## src/rtl/led_sequencer.sv

```systemverilog
// Three-LED status sequencer: prescaled step tick plus four display patterns
// (blink, alternate, chase, bounce) selected by a mode-advance pulse.
module led_sequencer #(
    parameter int DIV   = 25000000,
    parameter int DIV_W = 25
) (
    input  logic       CLK,
    input  logic       RST,
    input  logic       EN,
    input  logic       MODE_NEXT,
    output logic       LED0,
    output logic       LED1,
    output logic       LED2,
    output logic [1:0] MODE,
    output logic       TICK
);

    typedef enum logic [1:0] {
        M_BLINK  = 2'd0,
        M_ALT    = 2'd1,
        M_CHASE  = 2'd2,
        M_BOUNCE = 2'd3
    } mode_e;

    localparam logic [DIV_W-1:0] CNT_LAST = DIV_W'(DIV - 1);

    mode_e            mode_q, mode_d;
    logic [2:0]       pat_q, pat_d;
    logic [DIV_W-1:0] cnt_q, cnt_d;
    logic             dir_q, dir_d;
    logic             tick_q, tick_d;

    function automatic logic [2:0] init_pat(input mode_e m);
        case (m)
            M_BLINK: init_pat = 3'b000;
            M_ALT:   init_pat = 3'b101;
            default: init_pat = 3'b001;
        endcase
    endfunction

    // Returns {dir, pat} after one step; any off-sequence pattern restarts
    // the mode from its initial pattern.
    function automatic logic [3:0] step_pat(input mode_e m, input logic [2:0] p,
                                            input logic d);
        step_pat = {1'b0, init_pat(m)};
        case (m)
            M_BLINK: if (p == 3'b000) step_pat = {1'b0, 3'b111};
            M_ALT:   if (p == 3'b101) step_pat = {1'b0, 3'b010};
            M_CHASE: begin
                if (p == 3'b001)      step_pat = {1'b0, 3'b010};
                else if (p == 3'b010) step_pat = {1'b0, 3'b100};
            end
            M_BOUNCE: begin
                if (p == 3'b001)                step_pat = {1'b0, 3'b010};
                else if (p == 3'b010 && !d)     step_pat = {1'b1, 3'b100};
                else if (p == 3'b100)           step_pat = {1'b1, 3'b010};
            end
            default: step_pat = {1'b0, 3'b000};
        endcase
    endfunction

    always_comb begin
        mode_d = mode_q;
        pat_d  = pat_q;
        cnt_d  = cnt_q;
        dir_d  = dir_q;
        tick_d = 1'b0;
        // A mode advance overrides a coincident step.
        if (MODE_NEXT) begin
            mode_d = mode_e'(mode_q + 2'd1);
            pat_d  = init_pat(mode_e'(mode_q + 2'd1));
            cnt_d  = '0;
            dir_d  = 1'b0;
        end else if (EN) begin
            if (cnt_q == CNT_LAST) begin
                cnt_d          = '0;
                {dir_d, pat_d} = step_pat(mode_q, pat_q, dir_q);
                tick_d         = 1'b1;
            end else begin
                cnt_d = cnt_q + DIV_W'(1);
            end
        end
    end

    always_ff @(posedge CLK) begin
        if (RST) begin
            mode_q <= M_BLINK;
            pat_q  <= 3'b000;
            cnt_q  <= '0;
            dir_q  <= 1'b0;
            tick_q <= 1'b0;
        end else begin
            mode_q <= mode_d;
            pat_q  <= pat_d;
            cnt_q  <= cnt_d;
            dir_q  <= dir_d;
            tick_q <= tick_d;
        end
    end

    assign {LED2, LED1, LED0} = pat_q;
    assign MODE               = mode_q;
    assign TICK               = tick_q;

endmodule
```

## config.mk

```make
export PLATFORM = asap7
export DESIGN_NAME = led_sequencer
export DESIGN_NICKNAME = d
export VERILOG_FILES = /design/src/rtl/led_sequencer.sv
export SDC_FILE = /design/constraint.sdc
export NUM_CORES = 1
export LEC_CHECK = 0
export BUFFER_PORTS_ARGS = -buffer_cell BUFx2_ASAP7_75t_R
export CELL_PAD_IN_SITES_DETAIL_PLACEMENT = 1
export CELL_PAD_IN_SITES_GLOBAL_PLACEMENT = 1
export CORE_MARGIN = 2
export CORE_UTILIZATION = 30
export CORNER = WC
export DETAILED_ROUTE_END_ITERATION = 10
export PLACE_DENSITY = 0.55
export RECOVER_POWER = 25
export SLEW_MARGIN = 20
export SYNTH_ARGS = -nofsm -noshare
export SYNTH_HDL_FRONTEND = slang
export SYNTH_SLANG_ARGS = --single-unit
```

## constraint.sdc

```tcl
# times in ps, capacitances in fF
create_clock -name CLK -period 1080 [get_ports CLK]
set_input_delay 216 -clock CLK [delete_from_list [all_inputs] [get_ports CLK]]
set_output_delay 216 -clock CLK [all_outputs]
set_load 10 [all_outputs]
```

==> run metrics, run 1 <==
Synth Flop Type=DFFHQNx1_ASAP7_75t_R; Sequential Power Share=0.563; timing startpoint of the critical path=pat_q[2]$_SDFFE_PP0P_; Skew-Pair Late Insertion Delay=77 ps; clock tree root driver cell=BUFx2_ASAP7_75t_R; worst reg2reg setup slack=577 ps; number of global-route vias before repair=1610; Placement Rows=32; most used standard cell by instance count after synthesis=DFFHQNx1_ASAP7_75t_R; pin slew with the least headroom to its limit=209 ps; CTS tree=done; die span in y=13.0 um; final worst clock skew=8.44 ps; Post-Synthesis Mean Instance Area=0.134 um2; total of fill cells in the finished design=442; arrival time at the worst endpoint=358 ps; Clk network pwr share=0.318; crit path time final=574 ps; clk sink count=32; nature of the critical path startpoint=flip-flop; GP Congestion=0.522; Total Negative Setup Slacks=0 ps; count of pins on the block boundary=10; post-DR vias/cell=6.24; nets@finish=194; internal power summed over all cells=36.9 uW; power dissipated by switching net loads=14.0 uW; type of the tightest min-delay check=flip-flop to flip-flop; Yosys top cell by area=DFFHQNx1_ASAP7_75t_R; global-route usage over all layers=0.0337; width of the chip=13.0 um; RSZ-0062 raised after global routing=no; number of vias in the routed layout=1591; pins over their slew limit=0; Max Fanout on Critical Path=9; proportion of synthesized chip area in sequential cells=0.381; Routed WL per cell=1.74 um; Std-Cell Core Area=77.4 um2; Post-route DRC=0; register clock-pin slew on the reported worst setup and hold paths=50 ps; count of antenna-violating nets left after detailed routing=0; CTS-repair resized insts=0; part of the total power dissipated in combinational logic=0.119; share of post-route cells with drive strength above 1=0.340; net count after synthesis=186; critical path endpoint category=output port; Achievable Freq=1740 MHz; CTS Hold Bufs=0; count of final setup violators=0; Cells after DPL=247; peak supply drop=0.000344 V; non-filler instance count after layout=255; worst r2r dst=cnt_q[22]$_SDFFE_PP0P_; yosys synthesis warning count=1; sum of overflow across all layers after global routing=0; summed instance area of the synthesized netlist=24.5 um2; reg2reg start=cnt_q[9]$_SDFFE_PP0P_; period utilization=0.532; total power divided by cell area=1900 nW/um2; result of the run=finished, final reports clean; count of cell types in the netlist=27; number of cells on the worst reg-to-reg path=5; headroom to the max-slew limit=0.345; Die Outline Area=170 um2; footprint of the multi-input gates=13.8 um2; number of clock buffers inserted by TritonCTS=5; Lkg Pwr=320 nW; worst-case clock buffer depth=2; net switching share of the total power=0.273; post-CTS setup repair buffer count=0; drt first pass iters=2; critical path data required time=864 ps; storage element area=9.33 um2; maxcap violations=0; total inserted antenna cells=0; largest net degree at the start of global routing=19; Commonest cells post-synth=DFFHQNx1_ASAP7_75t_R (32), OR3x1_ASAP7_75t_R (17), AND2x2_ASAP7_75t_R (15), INVx1_ASAP7_75t_R (14), AND3x1_ASAP7_75t_R (13); initial standard-cell utilization of the core=0.316; fraction of post-synthesis cell area in the top cell type by area=0.381; WL final=443 um; layout-stage area growth over the synthesis result=10.0%; first-pass GRT wire length=738 um; fraction of registers with async set/reset=0; biggest area contributors in the synthesized netlist=DFFHQNx1_ASAP7_75t_R (38%), XOR2x2_ASAP7_75t_R (7.9%), OR3x1_ASAP7_75t_R (6.1%); Max H-tree Level=2; endpoints failing hold=0; worst setup path endpoint=LED2; IO Port Bufs=9; critical setup path kind=flip-flop to output port; instance count of the mapped netlist=182; post-DP HPWL=332 um; number of synthesized register bits=32; drt first-iter violations=45
[cell families (layout without fill, tap and decap cells)]
group | after synthesis | after routing | share of synthesized area
buf+inv | 22 | 31 | 0.0554
simple gates | 84 | 84 | 0.321
flops | 32 | 32 | 0.381
xor+xnor | 15 | 15 | 0.0983
compound gates | 29 | 29 | 0.144
[worst max-delay path, cell delays in order, from the launching register on]
cell                  delay, ps
DFFHQNx1_ASAP7_75t_R        125
INVx1_ASAP7_75t_R            73
BUFx2_ASAP7_75t_R            80
[sequential cells by signal, summed over array words and instances, names as in the netlist]
| signal | count |
|---|---|
| cnt_q | 25 |
| pat_q | 3 |
| MODE | 2 |
| TICK | 1 |
| dir_q | 1 |
[metrics by stage]
step | util | power [mW] | setup slack, ps | area, um2 | hold WS [ps]
floorplan | - | 0.0353 | 550 | 24.5 | 82.4
global placement | 0.339 | 0.0361 | 507 | 26.2 | 90.1
detailed placement | 0.339 | 0.0361 | 500 | 26.2 | 91.7
CTS | 0.348 | 0.0515 | 505 | 26.9 | 92.4
global route | 0.348 | 0.0525 | 487 | 26.9 | 97.3
finish | 0.348 | 0.0512 | 506 | 26.9 | 92.7
[worst min path at each step]
| stage | from | endpoint | depth (start not counted) |
|---|---|---|---|
| finish | dir_q$_SDFFE_PP0P_ | dir_q$_SDFFE_PP0P_ | 1 |
| global route | dir_q$_SDFFE_PP0P_ | dir_q$_SDFFE_PP0P_ | 1 |
| CTS | dir_q$_SDFFE_PP0P_ | dir_q$_SDFFE_PP0P_ | 1 |
| detailed placement | dir_q$_SDFFE_PP0P_ | dir_q$_SDFFE_PP0P_ | 1 |
| global placement | dir_q$_SDFFE_PP0P_ | dir_q$_SDFFE_PP0P_ | 1 |
| floorplan | dir_q$_SDFFE_PP0P_ | dir_q$_SDFFE_PP0P_ | 1 |
[cell usage in the layout (no fill, tap or decap), drive strengths merged]
master | synthesis | final
AND2 | 16 | 16
AND3 | 13 | 13
AND4 | 2 | 2
AO21 | 1 | 1
AO221 | 1 | 1
AO31 | 1 | 1
AO32 | 1 | 1
AOI21 | 3 | 3
AOI211 | 1 | 1
BUF | 8 | 16
DFFHQN | 32 | 32
INV | 14 | 15
NAND2 | 9 | 9
NOR2 | 2 | 2
OA21 | 6 | 6
OA211 | 5 | 5
OAI21 | 8 | 8
OAI22 | 2 | 2
OR2 | 5 | 5
OR3 | 17 | 17
OR4 | 12 | 12
OR5 | 8 | 8
XNOR2 | 3 | 3
XOR2 | 12 | 12
[per-layer routing]
metal  share of wire  wire length, um  vias to the layer above  track usage
M1                 -                -                      663            -
M6                 0                0                        0            0
M7                 0                0                        -            0
M3              0.49              215                       46       0.0626
M4             0.070               31                        7       0.0148
M2              0.42              187                      875       0.0752
M5             0.018                8                        0       0.0124
[final cells by class]
| type | count | area share |
|---|---|---|
| clock inverter | 1 | 0.00271 |
| inverter | 14 | 0.0228 |
| multi-input combinational | 128 | 0.512 |
| sequential | 32 | 0.347 |
| timing repair buffer | 9 | 0.0244 |
| tap | 64 | 0.0693 |
| clock buffer | 7 | 0.0222 |
[power by group through the flow]
stage                     combinational [mW]  sequential, mW  clock (mW)
after floorplan                      0.00595          0.0294           0
after global placement               0.00606          0.0300           0
after detailed placement             0.00612          0.0300           0
after CTS                            0.00612          0.0288      0.0165
after global routing                 0.00640          0.0289      0.0172
final                                0.00607          0.0288      0.0163
Power figures use the tool's default switching activity.
==> run 2, diff against run 1 <==
clock period = 600 ps   (was 1080 ps; I/O delays follow)
==> run 2 against run 1 <==
Compared with the run above: non-clock buffer count unchanged; largest cell class unchanged; clock-buffer cell count unchanged; first-iteration DRC count decreased by 38%; via count increased by 2.4%.
==> run metrics, run 2 (synthesis results as in run 1) <==
sum of overflow across all layers after global routing=0; drt first pass iters=4; share of post-route cells with drive strength above 1=0.340; critical path endpoint category=flip-flop; Routed WL per cell=1.75 um; CTS Hold Bufs=0; final worst clock skew=9.19 ps; power dissipated by switching net loads=25.9 uW; Placement Rows=32; pins over their slew limit=0; number of global-route vias before repair=1579; count of pins on the block boundary=10; Skew-Pair Late Insertion Delay=79 ps; arrival time at the worst endpoint=557 ps; largest net degree at the start of global routing=19; crit path time final=497 ps; period utilization=0.829; GP Congestion=0.526; register clock-pin slew on the reported worst setup and hold paths=53 ps; number of flip-flops under the largest register name=25; hold wc startpoint=EN; Die Outline Area=170 um2; number of clock buffers inserted by TritonCTS=5; result of the run=finished, final reports clean; first-pass GRT wire length=744 um; count of antenna-violating nets left after detailed routing=0; Achievable Freq=2010 MHz; CTS-repair resized insts=0; worst r2r dst=cnt_q[24]$_SDFFE_PP0P_; Cells after DPL=247; post-CTS setup repair buffer count=0; initial standard-cell utilization of the core=0.316; Clk network pwr share=0.413; nature of the critical path startpoint=flip-flop; worst hold stages=2; drt first-iter violations=28; nets@finish=194; worst-case clock buffer depth=2; die span in y=13.0 um; peak supply drop=0.00153 V; top library cells by usage in the layout, fill and taps aside=DFFHQNx1_ASAP7_75t_R (32), OR3x1_ASAP7_75t_R (17), AND2x2_ASAP7_75t_R (15); Std-Cell Core Area=77.4 um2; critical setup path kind=flip-flop to flip-flop; post-DP HPWL=331 um; Post-route DRC=0; Sequential Power Share=0.487; maxcap violations=0; number of vias in the routed layout=1629; RSZ-0062 raised after global routing=no; headroom to the max-slew limit=0.366; Max H-tree Level=2; top register by number of flip-flops=cnt_q; pin slew with the least headroom to its limit=203 ps; global-route usage over all layers=0.0343; WL final=445 um; CTS tree=done; worst reg2reg setup slack=103 ps; internal power summed over all cells=80.2 uW; total power divided by cell area=3900 nW/um2; part of the total power dissipated in combinational logic=0.100; worst hold slack after final layout=70.0 ps; critical path data required time=659 ps; clk sink count=32; layout-stage area growth over the synthesis result=11.7%; Total Negative Setup Slacks=0 ps; most common cell after layout, fill and taps aside=DFFHQNx1_ASAP7_75t_R; type of the tightest min-delay check=primary input to flip-flop; IO Port Bufs=9; net switching share of the total power=0.244; number of cells on the worst reg-to-reg path=5; total inserted antenna cells=0; width of the chip=13.0 um; reg2reg start=cnt_q[9]$_SDFFE_PP0P_; Lkg Pwr=331 nW; Max Fanout on Critical Path=8; endpoints failing hold=0; Min-Delay Endpoint=cnt_q[0]$_SDFFE_PP0P_; non-filler instance count after layout=255; post-DR vias/cell=6.39; clock tree root driver cell=BUFx2_ASAP7_75t_R; count of final setup violators=0
## run 2: cell type report
type / count / area (um2)
Sequential cell: 32 / 9.33
Clock buffer: 7 / 1.01
Inverter: 14 / 0.612
Timing Repair Buffer: 9 / 0.656
Multi-Input combinational cell: 128 / 13.8
Clock inverter: 1 / 0.0729
Tap cell: 64 / 1.87
Fill cell: 436 / 50.1
## run 2: worst max-delay path by stage
stage | startpoint | end | slack [ps] | cells past startpoint
2_1_floorplan | cnt_q[9]$_SDFFE_PP0P_ | cnt_q[22]$_SDFFE_PP0P_ | 132 | 6
6_report | cnt_q[9]$_SDFFE_PP0P_ | cnt_q[24]$_SDFFE_PP0P_ | 103 | 5
3_3_place_gp | cnt_q[9]$_SDFFE_PP0P_ | cnt_q[22]$_SDFFE_PP0P_ | 119 | 5
3_5_place_dp | cnt_q[9]$_SDFFE_PP0P_ | cnt_q[24]$_SDFFE_PP0P_ | 111 | 5
5_1_grt | cnt_q[9]$_SDFFE_PP0P_ | cnt_q[24]$_SDFFE_PP0P_ | 85 | 5
4_1_cts | cnt_q[4]$_SDFFE_PP0P_ | cnt_q[24]$_SDFFE_PP0P_ | 104 | 5
## run 2: power groups by stage
stage / Sequential [mW] / Clock [mW] / Combinational, mW
after global placement: 0.0539 / 0 / 0.0107
after detailed placement: 0.0540 / 0 / 0.0108
final: 0.0518 / 0.0439 / 0.0107
after global routing: 0.0519 / 0.0462 / 0.0113
after CTS: 0.0518 / 0.0447 / 0.0108
after floorplan: 0.0528 / 0 / 0.0105
## run 2: stage by stage
stage	setup WS, ps	utilization	cell area (um2)	total power, mW
2_1_floorplan	132	-	24.5	0.0633
3_3_place_gp	119	0.339	26.2	0.0646
3_5_place_dp	111	0.339	26.2	0.0648
4_1_cts	104	0.353	27.3	0.107
5_1_grt	85.3	0.353	27.3	0.109
6_report	103	0.353	27.3	0.106
## run 2: per-layer routing
layer | up-vias | share of wire | wire, um | global-route usage
M6 | 0 | 0 | 0 | 0
M4 | 8 | 0.056 | 25 | 0.0136
M1 | 663 | - | - | -
M7 | - | 0 | 0 | 0
M3 | 38 | 0.48 | 214 | 0.0642
M2 | 920 | 0.43 | 193 | 0.0750
M5 | 0 | 0.027 | 12 | 0.0149
## run 2: worst max-delay path: stages, from the launching register on
cell,delay (ps)
DFFHQNx1_ASAP7_75t_R,115
OR4x1_ASAP7_75t_R,79
OR5x1_ASAP7_75t_R,117
OR5x1_ASAP7_75t_R,85
XOR2x2_ASAP7_75t_R,52
AND2x2_ASAP7_75t_R,27
==> run 3, diff against run 2 <==
PLACE_DENSITY = 0.57   (was 0.55)
clock period = 450 ps   (was 600 ps; I/O delays follow)
==> run 3 against run 2 <==
Compared with the run above: setup slack lost 92 ps; wire length grew 4.5%; power grew 15%; non-clock buffer count grew 26; design area grew 5.4%; critical endpoint is now cnt_q[22]$_SDFFE_PP0P_; largest cell class unchanged.
==> run metrics, run 3 (synthesis results as in run 1) <==
CTS Hold Bufs=0; Buffers & Inverters on Critical Path=0; Std-Cell Core Area=77.4 um2; Total Negative Setup Slacks=0 ps; largest net degree at the start of global routing=13; delay of the slowest cell on the worst path=100 ps; type of the tightest min-delay check=primary input to flip-flop; arrival time at the worst endpoint=494 ps; IO Port Bufs=9; number of global-route vias before repair=1659; result of the run=finished, final reports clean; cell class contributing the biggest share of worst-path delay=simple AND/OR/NAND/NOR gates; layout-stage area growth over the synthesis result=17.8%; Max Fanout on Critical Path=6; worst-case clock buffer depth=2; reg2reg start=cnt_q[5]$_SDFFE_PP0P_; GP Congestion=0.549; number of vias in the routed layout=1736; critical setup path kind=flip-flop to flip-flop; Achievable Freq=2270 MHz; count of final setup violators=0; non-filler instance count after layout=280; count of pins on the block boundary=10; total of fill cells in the finished design=470; CTS tree=done; post-DP HPWL=367 um; Final Total Pwr=122 uW; initial standard-cell utilization of the core=0.316; number of clock buffers inserted by TritonCTS=5; first-pass GRT wire length=767 um; period utilization=0.977; clk sink count=32; Lkg Pwr=361 nW; clock tree root driver cell=BUFx2_ASAP7_75t_R; register clock-pin slew on the reported worst setup and hold paths=43 ps; timing startpoint of the critical path=cnt_q[5]$_SDFFE_PP0P_; Routed WL per cell=1.66 um; top library cells by usage in the layout, fill and taps aside=BUFx2_ASAP7_75t_R (41), DFFHQNx1_ASAP7_75t_R (32), OR3x1_ASAP7_75t_R (16); worst setup path endpoint=cnt_q[22]$_SDFFE_PP0P_; Placement Rows=32; Post-route DRC=0; Die Outline Area=170 um2; die span in y=13.0 um; headroom to the max-slew limit=0.568; footprint of the multi-input gates=13.8 um2; count of antenna-violating nets left after detailed routing=0; most prevalent standard cell on the critical path=OR5x1_ASAP7_75t_R; endpoints failing hold=0; cell count along the critical path=5; number of cells on the worst reg-to-reg path=5; nets@finish=220; slowest cell on the critical path=OR5x1_ASAP7_75t_R; critical path data required time=505 ps; total power divided by cell area=4240 nW/um2; worst r2r dst=cnt_q[22]$_SDFFE_PP0P_; WL final=465 um; pins over their slew limit=0; total inserted antenna cells=0; share of post-route cells with drive strength above 1=0.426; maxcap violations=0; storage element area=9.33 um2; post-DR vias/cell=6.20; number of flip-flops under the largest register name=25; global-route usage over all layers=0.0347; cells traversed along the worst timing path=OR4x1, OR5x1, OR5x1, XOR2x2, AND2x2; Max H-tree Level=2; critical path endpoint category=flip-flop; peak supply drop=0.000777 V; most common cell after layout, fill and taps aside=BUFx2_ASAP7_75t_R; Cells after DPL=271; Skew-Pair Late Insertion Delay=76 ps; drt first-iter violations=21; width of the chip=13.0 um; worst reg2reg setup slack=10 ps; top register by number of flip-flops=cnt_q; final worst clock skew=8.24 ps; nature of the critical path startpoint=flip-flop; drt first pass iters=2; sum of overflow across all layers after global routing=0; crit path time final=440 ps; pin slew with the least headroom to its limit=138 ps
run 3: cell type report:
cell class / instances / area share
clock buffers: 7 / 0.0223
flip-flops and latches: 32 / 0.324
well taps: 64 / 0.0648
multi-input cells: 128 / 0.479
inverters: 14 / 0.0218
repair buffers: 35 / 0.0886
run 3: what timing repair did:
| action | 4_1_cts | 5_1_grt |
|---|---|---|
| gates resized for setup | 0 | 2 |
| setup endpoints to repair | 0 | 9 |
| setup buffers | 0 | 2 |
run 3: power breakdown:
group	switching, mW	total (mW)	internal (mW)
sequential	0.00202	0.0690	0.0669
clock	0.0205	0.0383	0.0178
combinational	0.00845	0.0148	0.00605
total	0.0310	0.122	0.0908
run 3: worst min path at each step:
stage	cells after the start	endpoint	start	slack, ps
after floorplan	1	dir_q$_SDFFE_PP0P_	dir_q$_SDFFE_PP0P_	82
final	2	cnt_q[0]$_SDFFE_PP0P_	EN	49
after CTS	2	cnt_q[0]$_SDFFE_PP0P_	EN	45
after global routing	2	cnt_q[0]$_SDFFE_PP0P_	EN	41
after global placement	1	dir_q$_SDFFE_PP0P_	dir_q$_SDFFE_PP0P_	89
after detailed placement	1	dir_q$_SDFFE_PP0P_	dir_q$_SDFFE_PP0P_	89
run 3: per-layer routing:
| layer | vias up | wire length, um | GRT usage |
|---|---|---|---|
| M3 | 43 | 235 | 0.0711 |
| M4 | 12 | 23 | 0.0148 |
| M1 | 714 | - | - |
| M7 | - | 0 | 0 |
| M2 | 967 | 200 | 0.0738 |
| M6 | 0 | 0 | 0 |
| M5 | 0 | 5 | 0.00804 |
run 3: stage by stage:
stage	hold slack (ps)	utilization	instance area, um2	worst slack [ps]
5_1_grt	41.5	0.372	28.8	-0.182
3_5_place_dp	89.3	0.361	28.0	9.89
2_1_floorplan	82.4	-	24.5	-5.93
6_report	48.6	0.372	28.8	10.4
4_1_cts	45.4	0.370	28.6	3.54
3_3_place_gp	89.0	0.361	28.0	12.2
